File: src/rtl/dpp_table.sv
// dpp_table: fork arbiter for N_PHILO dining philosophers.
// Philosopher events arrive through per-philosopher first-word-fall-through FIFOs.
// A round-robin scan pops at most one event every two cycles. The event is then
// resolved against the fork table: it is granted, queued as hungry, or released.
// A release re-offers the freed forks to the right neighbour, then the left one.
module dpp_table #(
    parameter int unsigned N_PHILO = 5
) (
    input  logic               clk,
    input  logic               reset,
    input  logic [N_PHILO-1:0] evt_data,
    input  logic [N_PHILO-1:0] evt_empty,
    output logic [N_PHILO-1:0] evt_ack,
    output logic [N_PHILO-1:0] may_eat,
    output logic [N_PHILO-1:0] fork_busy,
    output logic [N_PHILO-1:0] eating,
    output logic               proto_err
);

    localparam int unsigned   PW   = $clog2(N_PHILO);
    localparam logic [PW-1:0] LAST = PW'(N_PHILO - 1);

    typedef enum logic {
        StScan,
        StProc
    } state_e;

    // Registered state
    state_e             r_state;
    logic [PW-1:0]      r_ptr;
    logic               r_evt;      // latched event, 1 = hungry, 0 = done
    logic [N_PHILO-1:0] r_hungry;
    logic [N_PHILO-1:0] r_eating;
    logic [N_PHILO-1:0] r_fork;
    logic [N_PHILO-1:0] r_may_eat;
    logic               r_proto_err;

    // Combinational next-state for the event being processed
    logic [PW-1:0]      w_ptr_r;
    logic [PW-1:0]      w_ptr_l;
    logic [N_PHILO-1:0] w_mask_i;
    logic [N_PHILO-1:0] w_mask_r;
    logic [N_PHILO-1:0] w_mask_l;
    logic [N_PHILO-1:0] w_hungry_d;
    logic [N_PHILO-1:0] w_eating_d;
    logic [N_PHILO-1:0] w_fork_d;
    logic [N_PHILO-1:0] w_grant;
    logic               w_err;
    logic               w_pop;

    function automatic logic [PW-1:0] inc_mod(input logic [PW-1:0] p);
        return (p == LAST) ? '0 : p + PW'(1);
    endfunction

    function automatic logic [PW-1:0] dec_mod(input logic [PW-1:0] p);
        return (p == '0) ? LAST : p - PW'(1);
    endfunction

    // Forks used by philosopher p: fork p and fork p+1 (mod N_PHILO).
    function automatic logic [N_PHILO-1:0] fork_mask(input logic [PW-1:0] p);
        logic [N_PHILO-1:0] m;
        logic [PW-1:0]      q;
        q = inc_mod(p);
        for (int unsigned k = 0; k < N_PHILO; k++) begin
            m[k] = (k == 32'(p)) || (k == 32'(q));
        end
        return m;
    endfunction

    assign w_ptr_r  = inc_mod(r_ptr);
    assign w_ptr_l  = dec_mod(r_ptr);
    assign w_mask_i = fork_mask(r_ptr);
    assign w_mask_r = fork_mask(w_ptr_r);
    assign w_mask_l = fork_mask(w_ptr_l);

    // Pop the FIFO under the scan pointer when it holds an event
    assign w_pop = (r_state == StScan) && !evt_empty[r_ptr];

    // Pop strobe, held low during reset even if FIFO 0 is non-empty
    always_comb begin
        evt_ack = '0;
        if (!reset && w_pop) begin
            evt_ack[r_ptr] = 1'b1;
        end
    end

    // Resolve the latched event of philosopher r_ptr against the fork table
    always_comb begin
        w_hungry_d = r_hungry;
        w_eating_d = r_eating;
        w_fork_d   = r_fork;
        w_grant    = '0;
        w_err      = 1'b0;
        if (r_evt) begin
            if (r_eating[r_ptr] || r_hungry[r_ptr]) begin
                w_err = 1'b1;
            end else if ((r_fork & w_mask_i) == '0) begin
                w_fork_d           = r_fork | w_mask_i;
                w_eating_d[r_ptr]  = 1'b1;
                w_grant[r_ptr]     = 1'b1;
            end else begin
                w_hungry_d[r_ptr]  = 1'b1;
            end
        end else if (!r_eating[r_ptr]) begin
            w_err = 1'b1;
        end else begin
            w_eating_d[r_ptr] = 1'b0;
            w_fork_d          = r_fork & ~w_mask_i;
            // Right neighbour has priority on the freed fork i+1
            if (w_hungry_d[w_ptr_r] && ((w_fork_d & w_mask_r) == '0)) begin
                w_fork_d            = w_fork_d | w_mask_r;
                w_eating_d[w_ptr_r] = 1'b1;
                w_hungry_d[w_ptr_r] = 1'b0;
                w_grant[w_ptr_r]    = 1'b1;
            end
            // With two philosophers l == r; the cleared hungry bit blocks a second grant
            if (w_hungry_d[w_ptr_l] && ((w_fork_d & w_mask_l) == '0)) begin
                w_fork_d            = w_fork_d | w_mask_l;
                w_eating_d[w_ptr_l] = 1'b1;
                w_hungry_d[w_ptr_l] = 1'b0;
                w_grant[w_ptr_l]    = 1'b1;
            end
        end
    end

    // Scan/process FSM with registered grant, fork and error outputs
    always_ff @(posedge clk or posedge reset) begin
        if (reset) begin
            r_state     <= StScan;
            r_ptr       <= '0;
            r_evt       <= 1'b0;
            r_hungry    <= '0;
            r_eating    <= '0;
            r_fork      <= '0;
            r_may_eat   <= '0;
            r_proto_err <= 1'b0;
        end else begin
            r_may_eat <= '0;
            case (r_state)
                StScan: begin
                    if (w_pop) begin
                        r_evt   <= evt_data[r_ptr];
                        r_state <= StProc;
                    end else begin
                        r_ptr   <= inc_mod(r_ptr);
                    end
                end
                StProc: begin
                    r_ptr     <= inc_mod(r_ptr);
                    r_state   <= StScan;
                    r_hungry  <= w_hungry_d;
                    r_eating  <= w_eating_d;
                    r_fork    <= w_fork_d;
                    r_may_eat <= w_grant;
                    if (w_err) begin
                        r_proto_err <= 1'b1;
                    end
                end
                default: begin
                    r_state <= StScan;
                end
            endcase
        end
    end

    assign may_eat   = r_may_eat;
    assign fork_busy = r_fork;
    assign eating    = r_eating;
    assign proto_err = r_proto_err;

endmodule

File: config.mk
export PLATFORM = ihp-sg13g2
export DESIGN_NAME = dpp_table
export DESIGN_NICKNAME = d
export VERILOG_FILES = /design/src/rtl/dpp_table.sv
export SDC_FILE = /design/constraint.sdc
export NUM_CORES = 1
export LEC_CHECK = 0
export CORE_MARGIN = 20
export CORE_UTILIZATION = 64
export CTS_CLUSTER_DIAMETER = 120
export DETAILED_ROUTE_END_ITERATION = 10
export DONT_BUFFER_PORTS = 1
export PLACE_DENSITY = 0.94
export SYNTH_ARGS = -nofsm -noshare
export SYNTH_HDL_FRONTEND = slang
export SYNTH_SLANG_ARGS = --single-unit
File: constraint.sdc
create_clock -name clk -period 1.75 [get_ports clk]
set_clock_uncertainty 0.1 [all_clocks]
set_input_delay 0.35 -clock clk [delete_from_list [all_inputs] [get_ports clk]]
set_output_delay 0.35 -clock clk [all_outputs]
set_load 0.03 [all_outputs]
==> reports/qor.yml, run 1 <==
floorplanning:
  rows: 19
  ioPinCount: 33
  dieArea_um2: 13470
  die_w_um: 116.1
  taps: 0
  core_area_um2: 5447
  die_y_um: 116.1
  initial_core_util_pct: 67.95
power_and_ir_drop:
  power_density_nw_per_um2: 904.0
  irDropWorstVdd_mv: 8.701
  power_mw: 3.899
  pwr-share-clk_pct: 6.3
  leakagePower_nw: 108.4
  p_seq_share_pct: 33.1
  combPwrFrac_pct: 60.7
  p_sw_share_pct: 45.62
  switchingPower_mw: 1.778
  intPower_mw: 2.120
timing:
  period_share_pct: 103.7
  fin_crit_ns: 1.814
  setup_viol: 6
  slew_headroom_pct: 89.10
  maxSlewViolCount: 0
  hold_violations: 0
  worst_pin_slew_ns: 0.2732
  drv_fanout: 0
  finalWorstSetupSlack_ns: -0.06432
  rsz0062_at_grt: "yes"
  fmax_mhz: 551.2
  holdWs_ns: 0.2441
global_route:
  grt_max_degree: 9
  antenna_found_initial: 0
  grt_pass1_wl_um: 14430
  grt_pass1_vias: 2201
  grt_overflow: 0
  grt_usage_pct: 9.417
outcome:
  violations: "setup timing"
  outcome: "complete, but fails checks"
place:
  dp.cells: 312
  hpwl_um: 7354
  place_congestion: 0.5289
  numPortBuffers: 0
  placed_cell_area_um2: 4004
cts:
  cts.sinks: 26
  holdBufCountCts: 0
  clock_path_buffers: 2
  worstSkewPairLatency_ns: 0.20
  clkSlewWorstSetupHoldPaths_ns: 0.05
  cts-root-buf: "buf_4"
  htreeDepth: 2
  cts_made_buffers: 5
  tritoncts: "done"
setup_path:
  crit_required_ns: 1.69
  critPathMaxFanout: 6
  cp-end-kind: "flop"
  setup.worst_path.class: "reg -> reg"
  cp.arrival_ns: 1.75
  reg2reg_slack_ns: -0.06
  critical_path.startpoint_type: "flop"
drt:
  wl_metal4_um: 1761
  drt-total-wl_um: 9994
  drtAntennaViolNets: 0
  dr.pass1.iters: 5
  wl_metal3_um: 4014
  routedLengthmetal2_um: 4102
  drt_first_iter_violations: 357
  vias: 2546
  via_per_inst: 7.692
  drc: 0
  avgRoutedWirePerCell_um: 30.19
synth:
  avgSynthCellArea_um2: 13.81
  syn_area_um2: 3701
  syn_inst: 268
  ys_seq_area_share_pct: 34.42
  synth_nets: 280
  ys_types: 32
  ys_ff_latch: 26
  ys_warn_count: 1
hold_path:
  min_path_type: "reg -> reg"
layout:
  utilization_pct: 79.18
  drive_gt1_share_pct: 12.99
  instances_no_fill: 331
  diodes: 0
  nets: 343
  fin_area_um2: 4313
  areaGrowthSynthToFinish_pct: 16.52
job:
  drv_cap: 0
synth_stat cells (all sizes together):
cell type  count  area (µm²)
mux4           4       152.4
nand3         13       117.9
xnor2          3       43.55
inv           22       127.0
buf           15       181.4
or3            1       12.70
nor4           4       43.55
nor2b          4       36.29
a21o          11       139.7
a221oi        12       174.2
or2            5       45.36
or4            1       14.52
a22oi         10       108.5
nand2b         7       63.50
nor2          32       232.2
mux2           5       90.72
dfrbpq        26        1274
nand4          3       32.66
nand2         25       181.4
and2           4       36.29
nand3b         2       25.40
a21oi         14       127.0
and3           5       63.50
nor3          14       141.5
o21ai         26       235.9
cell type report:
class	instances	area (µm²)
multi-input cells	205	2157
flip-flops and latches	26	1279
fillers	192	1134
repair buffers	71	660.4
inverters	22	132.5
clock buffers	5	72.58
clock inverters	2	10.89
what timing repair did:
item | 4_1_cts | 5_1_grt
pin swaps | 0 | 6
setup buffers | 3 | 9
endpoints found under the hold margin | 0 | 0
gates cloned | 0 | 0
gates resized for setup | 5 | 23
setup endpoints to repair | 12 | 12
cell usage in the layout, fill, tap and decap left out:
| master | Yosys | layout |
|---|---|---|
| or3_1 | 1 | 1 |
| a21oi_1 | 14 | 13 |
| inv_2 | 1 | 1 |
| buf_1 | 9 | 50 |
| or2_1 | 5 | 5 |
| and2_1 | 4 | 4 |
| a21oi_2 | 0 | 1 |
| nand2b_1 | 7 | 7 |
| nor4_1 | 4 | 4 |
| and3_1 | 5 | 5 |
| inv_4 | 1 | 2 |
| nand2_2 | 0 | 2 |
| a221oi_1 | 12 | 12 |
| dfrbpq_1 | 26 | 23 |
| nor3_1 | 12 | 11 |
| mux4_1 | 4 | 4 |
| o21ai_1 | 26 | 26 |
| a21o_1 | 11 | 11 |
| buf_4 | 2 | 6 |
| a22oi_1 | 10 | 10 |
| or4_1 | 1 | 1 |
| inv_1 | 20 | 21 |
| nor2b_1 | 4 | 4 |
| nand3b_1 | 2 | 2 |
| dfrbpq_2 | 0 | 3 |
| nand3_1 | 13 | 13 |
| nand4_1 | 3 | 3 |
| nand2_1 | 25 | 23 |
| nor2_2 | 0 | 5 |
| nor2_1 | 32 | 27 |
| nor3_2 | 2 | 3 |
| buf_8 | 1 | 7 |
| mux2_1 | 5 | 5 |
| xnor2_1 | 3 | 3 |
| buf_2 | 2 | 13 |
path summary, 6_finish.rpt:
check,from,to,cells past startpoint
worst max-delay path,r_ptr[1],fork_busy[0],9
max in group asynchronous,reset,eating[4],3
worst min-delay path,r_hungry[2],r_hungry[2],2
worst max register to register,r_ptr[1],fork_busy[0],9
min in group asynchronous,reset,eating[1],1
worst min register to register,r_hungry[2],r_hungry[2],2
state kept, by name, indices dropped and copies added (netlist names):
signal     cells
eating         5
r_evt          1
r_ptr          3
r_hungry       5
fork_busy      5
proto_err      1
may_eat        5
r_state        1
worst max-delay path: stages, from the launching register on:
cell,delay [ns]
dfrbpq_2,0.21
buf_8,0.08
buf_1,0.16
inv_4,0.09
buf_1,0.13
nor2_1,0.24
a21oi_1,0.20
o21ai_1,0.17
a21oi_1,0.12
a221oi_1,0.15
power groups by stage:
stage / Sequential [mW] / Combinational [mW] / Clock [mW]
floorplan: 1.29 / 1.44 / 0
global placement: 1.28 / 1.96 / 0
detailed placement: 1.29 / 2.06 / 0
CTS: 1.28 / 2.10 / 0.245
global route: 1.30 / 2.51 / 0.266
finish: 1.29 / 2.36 / 0.245
per-stage QoR:
stage          setup TNS [ns]  setup WS [ns]
2_1_floorplan        -0.02068      -0.005169
3_3_place_gp                0        0.06150
3_5_place_dp         -0.08765       -0.06109
4_1_cts                     0        0.01700
5_1_grt                -1.005       -0.08902
6_report             -0.09710       -0.06432
kinds of logic after synthesis:
group | after synthesis | share of synthesized area, %
buf+inv | 37 | 8.334
mux | 9 | 6.569
flops | 26 | 34.42
xor+xnor | 3 | 1.177
simple gates | 120 | 28.29
compound gates | 73 | 21.22
routing by layer:
layer / share of wire (%) / global-route usage (%)
Metal3: 40 / 13.18
Metal2: 41 / 24.73
Metal5: 1.2 / 0.1593
Metal4: 18 / 1.261
Note: power is estimated with default switching activity, not from simulation.
==> run 2: changes to the inputs <==
Settings changed: ABC_AREA set to 1, CAP_MARGIN set to 20.
==> run 2 against run 1 <==
Against the previous run: routed wire length up 48%; count of clock-buffer cells in the layout unchanged; hold slack worse by 0.012 ns; die area down 1.6%; sequential share of layout area down 3.2 points; the flow still finishes with violations (setup timing); largest cell class unchanged; worst setup slack worse by 0.42 ns; core utilization up 10 points.
==> reports/qor.yml, run 2 <==
cts:
  holdBufCountCts: 0  # unchanged
  cts_made_buffers: 5  # unchanged
  clock_path_buffers: 2  # unchanged
  htreeDepth: 2  # unchanged
  cts-root-buf: "buf_4"  # unchanged
  tritoncts: "done"  # unchanged
  cts.sinks: 26  # unchanged
  worstSkewPairLatency_ns: 0.21  # was 0.20 ns
  clkSlewWorstSetupHoldPaths_ns: 0.06  # was 0.05 ns
synth:
  ys_warn_count: 1  # unchanged
  synth_top_area_share_pct: 35.28  # was 34.42%
  synth_top_area_cell: "dfrbpq_1"  # unchanged
  avgSynthCellArea_um2: 12.24  # was 13.81 µm²
  synth_nets: 307  # was 280
  netlist_top_cells_count: "71 x nand2_1, 38 x inv_1, 30 x nor2_1, 26 x dfrbpq_1, 20 x nand3_1"  # was 32 x nor2_1, 26 x dfrbpq_1, 26 x o21ai_1, 25 x nand2_1, 20 x inv_1
  ys_types: 28  # was 32
  syn_inst: 295  # was 268
  synthFlopType: "dfrbpq_1"  # unchanged
  synth_most_common_cell: "nand2_1"  # was nor2_1
  netlist_top_cells_area: "dfrbpq_1 35%, nand2_1 14%, nor2_1 6.0%"  # was dfrbpq_1 34%, o21ai_1 6.4%, nor2_1 6.3%
  ys_ff_latch: 26  # unchanged
  ys_seq_area_share_pct: 35.28  # was 34.42%
  syn_area_um2: 3611  # was 3701 µm²
setup_path:
  slowest_delay_ns: 0.24  # about the same
  crit_required_ns: 1.74  # was 1.69 ns
  crit_chain: "inv_1, buf_2, nand2_2, nor2b_2, nor2_2, nand3_1, nor2b_2, nand3_1, nand2_2, nand2_2, nand2_2, nand2_2, nor2_2, nor2_2, buf_8, nand2_2, and2_1, nand2_2, nand2b_2, inv_1"  # was buf_8, buf_1, inv_4, buf_1, nor2_1, a21oi_1, o21ai_1, a21oi_1, a221oi_1
  critical_path.startpoint_type: "flop"  # unchanged
  critPathMaxFanout: 7  # was 6
  rr_endpoint: "may_eat[2]"  # was fork_busy[0]
  reg2reg_slack_ns: -0.48  # was -0.06 ns
  worstRegToRegCells: 20  # was 9
  cp_slowest_cell: "dfrbpq_2"  # was nor2_1
  cp-end-kind: "flop"  # unchanged
  timing.rr.start: "r_ptr[0]"  # was r_ptr[1]
  cp.arrival_ns: 2.23  # was 1.75 ns
  setup.worst_path.class: "reg -> reg"  # unchanged
  cp_common_cell: "nand2_2"
timing:
  worst_pin_slew_ns: 0.2921  # was 0.2732 ns
  fin_crit_ns: 2.234  # was 1.814 ns
  setup_viol: 25  # was 6
  drv_fanout: 0  # unchanged
  maxSlewViolCount: 0  # unchanged
  finalWorstSetupSlack_ns: -0.4838  # was -0.06432 ns
  holdWs_ns: 0.2319  # was 0.2441 ns
  fmax_mhz: 447.7  # was 551.2 MHz
  slew_headroom_pct: 88.35  # was 89.10%
  rsz0062_at_grt: "yes"  # unchanged
  hold_violations: 0  # unchanged
  period_share_pct: 127.6  # was 103.7%
floorplanning:
  die_w_um: 115.1  # was 116.1 µm
  rows: 19  # unchanged
  core_area_um2: 5378  # was 5447 µm²
  die_y_um: 115.1  # was 116.1 µm
  initial_core_util_pct: 67.14  # was 67.95%
  ioPinCount: 33  # unchanged
  taps: 0  # unchanged
  dieArea_um2: 13250  # was 13470 µm²
drt:
  drt-total-wl_um: 14810  # was 9994 µm
  vias: 3216  # was 2546
  via_per_inst: 7.731  # was 7.692
  drtAntennaViolNets: 0  # unchanged
  routedLengthmetal2_um: 5494  # was 4102 µm
  avgRoutedWirePerCell_um: 35.60  # was 30.19 µm
  drt_first_iter_violations: 671  # was 357
  wl_metal3_um: 5307  # was 4014 µm
  dr.pass1.iters: 5  # unchanged
  drc: 0  # unchanged
  wl_metal4_um: 3560  # was 1761 µm
layout:
  drive_gt1_share_pct: 26.68  # was 12.99%
  diodes: 0  # unchanged
  fin_area_um2: 4823  # was 4313 µm²
  instances_no_fill: 416  # was 331
  nets: 428  # was 343
  mostFrequentLayoutCell: "buf_1"  # unchanged
  mostFrequentLayoutCells: "102 x buf_1, 43 x nand2_2, 41 x nand2_1"  # was 50 x buf_1, 27 x nor2_1, 26 x o21ai_1
  areaGrowthSynthToFinish_pct: 33.57  # was 16.52%
outcome:
  outcome: "complete, but fails checks"  # unchanged
  violations: "setup timing"  # unchanged
hold_path:
  worstHoldEndpoint: "r_evt"  # was r_hungry[2]
  min_path_cells: 2  # unchanged
  worstHoldStart: "evt_data[4]"  # was r_hungry[2]
  min_path_type: "in -> reg"  # was reg -> reg
global_route:
  grt_pass1_wl_um: 18010  # was 14430 µm
  antenna_found_initial: 0  # unchanged
  grt_max_degree: 9  # unchanged
  grt_usage_pct: 12.72  # was 9.417%
  grt_overflow: 0  # unchanged
  grt_pass1_vias: 2637  # was 2201
place:
  place_congestion: 0.4665  # was 0.5289
  dp.cells: 361  # was 312
  hpwl_um: 7280  # was 7354 µm
  place_ws_ns: -0.2032  # was -0.06109 ns
  numPortBuffers: 0  # unchanged
  placed_cell_area_um2: 4097  # was 4004 µm²
job:
  drv_cap: 0  # unchanged
==> run 2: cell types whose count changed after synthesis, sizes merged, moves of 4 or more <==
cell	before	now
nand2	25	84
inv	22	40
a221oi	12	2
o21ai	26	16
a21o	11	2
nor3	14	5
nand3	13	20
a22oi	10	16
buf	15	9
or2	5	0
and3	5	1
mux2	5	1
mux4	4	0
nor2b	4	8
==> run 2: kinds of logic after synthesis <==
kind of cell / synth area share [%]
compound gates: 14.11
xor+xnor: 0.4021
buf+inv: 11.16
flops: 35.28
mux: 0.5026
simple gates: 38.55
==> run 2: how the worst max path moves through the flow <==
stage | startpoint | end | slack [ns] | cells past startpoint
after floorplan | r_ptr[1] | eating[2] | 0.08 | 18
after global placement | r_ptr[1] | may_eat[4] | -0.1 | 18
after detailed placement | r_ptr[1] | eating[0] | -0.20 | 14
after CTS | r_ptr[1] | eating[2] | -0.14 | 20
after global routing | r_ptr[0] | eating[1] | -0.49 | 19
final | r_ptr[0] | may_eat[2] | -0.48 | 20
==> run 2: layer usage <==
| layer | part of all wire [%] | GRT usage (%) | vias to the layer above |
|---|---|---|---|
| Metal1 | - | - | 1224 |
| Metal2 | 37 | 32.07 | 1376 |
| Metal3 | 36 | 17.22 | 532 |
| Metal4 | 24 | 3.939 | 84 |
| Metal5 | 3.0 | 0 | - |
==> run 2: final cells by class <==
type | instances | area [µm²]
Sequential cell | 26 | 1277
Multi-Input combinational cell | 220 | 2145
Fill cell | 132 | 555.2
Clock buffer | 5 | 72.58
Inverter | 40 | 235.9
Clock inverter | 2 | 10.89
Timing Repair Buffer | 123 | 1081
==> run 2: what timing repair did <==
item                       CTS  global route
pin swaps                   23            29
setup endpoints to repair   25            25
setup buffers               33            24
resized for setup           30            39
==> run 2: per-stage QoR <==
step | util (%) | setup TNS [ns]
finish | 89.68 | -9.194
global route | 89.68 | -9.815
CTS | 84.08 | -2.080
detailed placement | 76.18 | -2.716
global placement | 76.18 | -0.7198
floorplan | - | 0
==> run 2: critical path: cells and delay by family, from the launching register on <==
family | cells | cell delay, ns
AND/OR/NAND/NOR | 16 | 1.42
buffers and inverters | 4 | 0.35
flip-flops | 1 | 0.24
Power of run 2 is not shown: default switching activity piles up to over one toggle a cycle in this logic, so the estimate is an artifact.
==> run 3: changes to the inputs <==
Settings changed: GPL_TIMING_DRIVEN set to 0, SLEW_MARGIN set to 20.
==> run 3 against run 2 <==
Against the previous run: the flow now stops in global routing; synthesized cell count did not move; synthesized area did not move.
==> reports/qor.yml, run 3 <==
floorplanning:
  ioPinCount: 33  # unchanged
  die_w_um: 115.1  # unchanged
  initial_core_util_pct: 67.14  # unchanged
  rows: 19  # unchanged
  die_y_um: 115.1  # unchanged
synth:
  netlist_top_cells_area: "dfrbpq_1 35%, nand2_1 14%, nor2_1 6.0%"  # unchanged
  ys_ff_latch: 26  # unchanged
  synth_nets: 307  # unchanged
  synth_mux_area_share_pct: 0.5026  # unchanged
  yosys.area_share.xor_xnor_pct: 0.4021  # unchanged
  syn_area_um2: 3611  # unchanged
  synthFlopType: "dfrbpq_1"  # unchanged
  ys_seq_area_share_pct: 35.28  # unchanged
  ys_types: 28  # unchanged
  yosys.area_share.simple_pct: 38.55  # unchanged
  synth_compound_area_share_pct: 14.11  # unchanged
  syn_inst: 295  # unchanged
  synth_top_area_share_pct: 35.28  # unchanged
  synth_top_area_cell: "dfrbpq_1"  # unchanged
  synth_most_common_cell: "nand2_1"  # unchanged
  ys_warn_count: 1  # unchanged
  netlist_top_cells_count: "71 x nand2_1, 38 x inv_1, 30 x nor2_1, 26 x dfrbpq_1, 20 x nand3_1"  # unchanged
  avgSynthCellArea_um2: 12.24  # unchanged
  synth_comb_area_leader: "simple AND/OR/NAND/NOR gates"  # unchanged
timing:
  worst_endpoint: "eating[2]$_DFFE_PP0P_/D"
  endpoint_type: "register input"
place:
  place_congestion: 0.4680  # was 0.4665
  numPortBuffers: 0  # unchanged
  hpwl_um: 6374  # was 7280 µm
cts:
  holdBufCountCts: 0  # unchanged
  cts-root-buf: "buf_4"  # unchanged
  cts_made_buffers: 5  # unchanged
  cts.sinks: 26  # unchanged
  clock_path_buffers: 2  # unchanged
  htreeDepth: 2  # unchanged
outcome:
  stop_error: "[ERROR DPL-0033] detailed placement checks failed during check placement."
  haltStage: "global routing"
  outcome: "aborted with a tool error"  # was complete, but fails checks
global_route:
  antenna_found_initial: 0
  grt_max_degree: 9
==> run 3: repair_timing <==
item,in CTS
resized for setup,75
cloned,0
setup buffers,101
setup endpoints to repair,29
pin swaps,28
==> run 3: cells by family after synthesis <==
kind of cell / Yosys count
mux: 1
buf+inv: 49
compound gates: 51
simple gates: 167
xor+xnor: 1
flops: 26
==> run 3: per-stage QoR <==
| step | hold WS (ns) | area (µm²) | cells | utilization, % | setup slack [ns] |
|---|---|---|---|---|---|
| 2_1_floorplan | 0.1750 | 3638 | 295 | - | 0.08045 |
| 4_1_cts | 0.2029 | 4904 | 415 | 91.19 | -0.1292 |
| 3_5_place_dp | 0.2113 | 3739 | 309 | 69.53 | -0.8534 |
| 3_3_place_gp | 0.2103 | 3638 | 295 | 67.65 | -0.2258 |
==> run 4: changes to the inputs <==
Settings changed: CORE_UTILIZATION 64 to 40, CTS_CLUSTER_DIAMETER 120 to not set, PLACE_DENSITY 0.94 to not set, PLACE_DENSITY_LB_ADDON set to 0.15.
==> run 4 against run 3 <==
Against the previous run: the flow now finishes, with violations (setup timing).
==> reports/qor.yml, run 4 (synthesized netlist as in run 2, its figures left out) <==
drt:
  drtAntennaViolNets: 0
  via_per_inst: 6.088
  vias: 2496
  wl_metal4_um: 993
  drt-total-wl_um: 10810
  drt_first_iter_violations: 182
  dr.pass1.iters: 5
  routedLengthmetal2_um: 5261
  drc: 0
  wl_metal3_um: 4489
  avgRoutedWirePerCell_um: 26.36
hold_path:
  min_path_type: "in -> reg"
timing:
  rsz0062_at_grt: "yes"
  period_share_pct: 114.8
  drv_fanout: 0
  fin_crit_ns: 2.008
  hold_violations: 0
  setup_viol: 25
  holdWs_ns: 0.2141
  fmax_mhz: 498.0
  finalWorstSetupSlack_ns: -0.2581
  worst_pin_slew_ns: 0.2634
  slew_headroom_pct: 89.50
  maxSlewViolCount: 0
job:
  drv_cap: 0
cts:
  clkSlewWorstSetupHoldPaths_ns: 0.06
  htreeDepth: 2  # unchanged
  cts_made_buffers: 5  # unchanged
  cts-root-buf: "buf_4"  # unchanged
  worstSkewPairLatency_ns: 0.20
  clock_path_buffers: 2  # unchanged
  tritoncts: "done"
  holdBufCountCts: 0  # unchanged
  cts.sinks: 26  # unchanged
floorplanning:
  core_area_um2: 8578
  initial_core_util_pct: 42.09  # was 67.14%
  taps: 0
  die_w_um: 135.0  # was 115.1 µm
  rows: 24  # was 19
  die_y_um: 135.0  # was 115.1 µm
  dieArea_um2: 18230
  ioPinCount: 33  # unchanged
global_route:
  antenna_found_initial: 0
  grt_pass1_vias: 2388
  grt_pass1_wl_um: 16060
  grt_usage_pct: 8.068
  grt_overflow: 0
  grt_max_degree: 9
layout:
  drive_gt1_share_pct: 26.34
  ff_latch_area_um2: 1279
  diodes: 0
  fillers: 475
  nets: 422
  fin_area_um2: 4981
  mostFrequentLayoutCells: "87 x buf_1, 54 x nand2_1, 33 x inv_1"
  areaGrowthSynthToFinish_pct: 37.94
  mostFrequentLayoutCell: "buf_1"
  multi_input_area_um2: 2107
setup_path:
  critPathMaxFanout: 7
  crit_required_ns: 1.73
  setup.worst_path.class: "reg -> reg"
  cp-end-kind: "flop"
  critical_path.startpoint_type: "flop"
  cp.arrival_ns: 1.99
place:
  place_ws_ns: -0.9458  # was -0.8534 ns
  hpwl_um: 6894  # was 6374 µm
  place_congestion: 0.4857  # was 0.4680
  numPortBuffers: 0  # unchanged
  placed_cell_area_um2: 3739  # unchanged
outcome:
  violations: "setup timing"
  outcome: "complete, but fails checks"  # was aborted with a tool error
## run 4: through the flow
stage               setup TNS (ns)  std cells  util [%]
finish                      -4.805        410     58.06
global route                -7.390        410     58.06
CTS                         -2.878        405     56.28
detailed placement          -16.31        309     43.59
global placement            -6.089        295     42.41
floorplan                        0        295         -
## run 4: metal layers
layer	part of all wire (%)	GRT usage, %
Metal5	0.57	0
Metal4	9.2	0.2361
Metal3	42	11.96
Metal2	49	21.27
## run 4: layout make-up
class / instances / share of cell area [%]
multi-input cells: 220 / 42.30
repair buffers: 109 / 22.11
inverters: 40 / 5.137
clock buffers: 5 / 1.457
plain buffers: 8 / 3.097
flip-flops and latches: 26 / 25.68
clock inverters: 2 / 0.2186
## run 4: critical path: stages (launching register included)
cell and delay [ns]:
dfrbpq_2 0.21, buf_8 0.08, buf_16 0.07, nor2_2 0.09
buf_8 0.10, nor2_2 0.03, nor2_2 0.06, nand2_2 0.05
nand3_1 0.05, nand2_2 0.14, nand3_1 0.11, nand2_2 0.08
nand2_2 0.05, nand2_2 0.04, nor2b_1 0.06, nand2_1 0.07
nor2_2 0.09, buf_2 0.10, nand2_2 0.06, and2_1 0.10
nand2_2 0.03, nand2b_2 0.06, nand2_2 0.04
## run 4: worst paths after layout
kind / to / slack (ns) / startpoint / depth (start not counted)
setup reg to reg: eating[2] / -0.26 / r_ptr[0] / 22
min in group asynchronous: r_ptr[2] / 0.35 / reset / 2
hold / removal: r_evt / 0.21 / evt_data[4] / 2
setup / recovery: eating[2] / -0.26 / r_ptr[0] / 22
max in group asynchronous: may_eat[4] / 0.86 / reset / 3
hold reg to reg: may_eat[4] / 0.25 / r_state / 2
## run 4: what timing repair did
| item | 4_1_cts | 5_1_grt |
|---|---|---|
| setup buffers | 93 | 18 |
| endpoints found under the setup margin | 30 | 27 |
| gates resized for setup | 70 | 26 |
| pin swaps | 26 | 23 |
Power of run 4 is left out for the same reason.
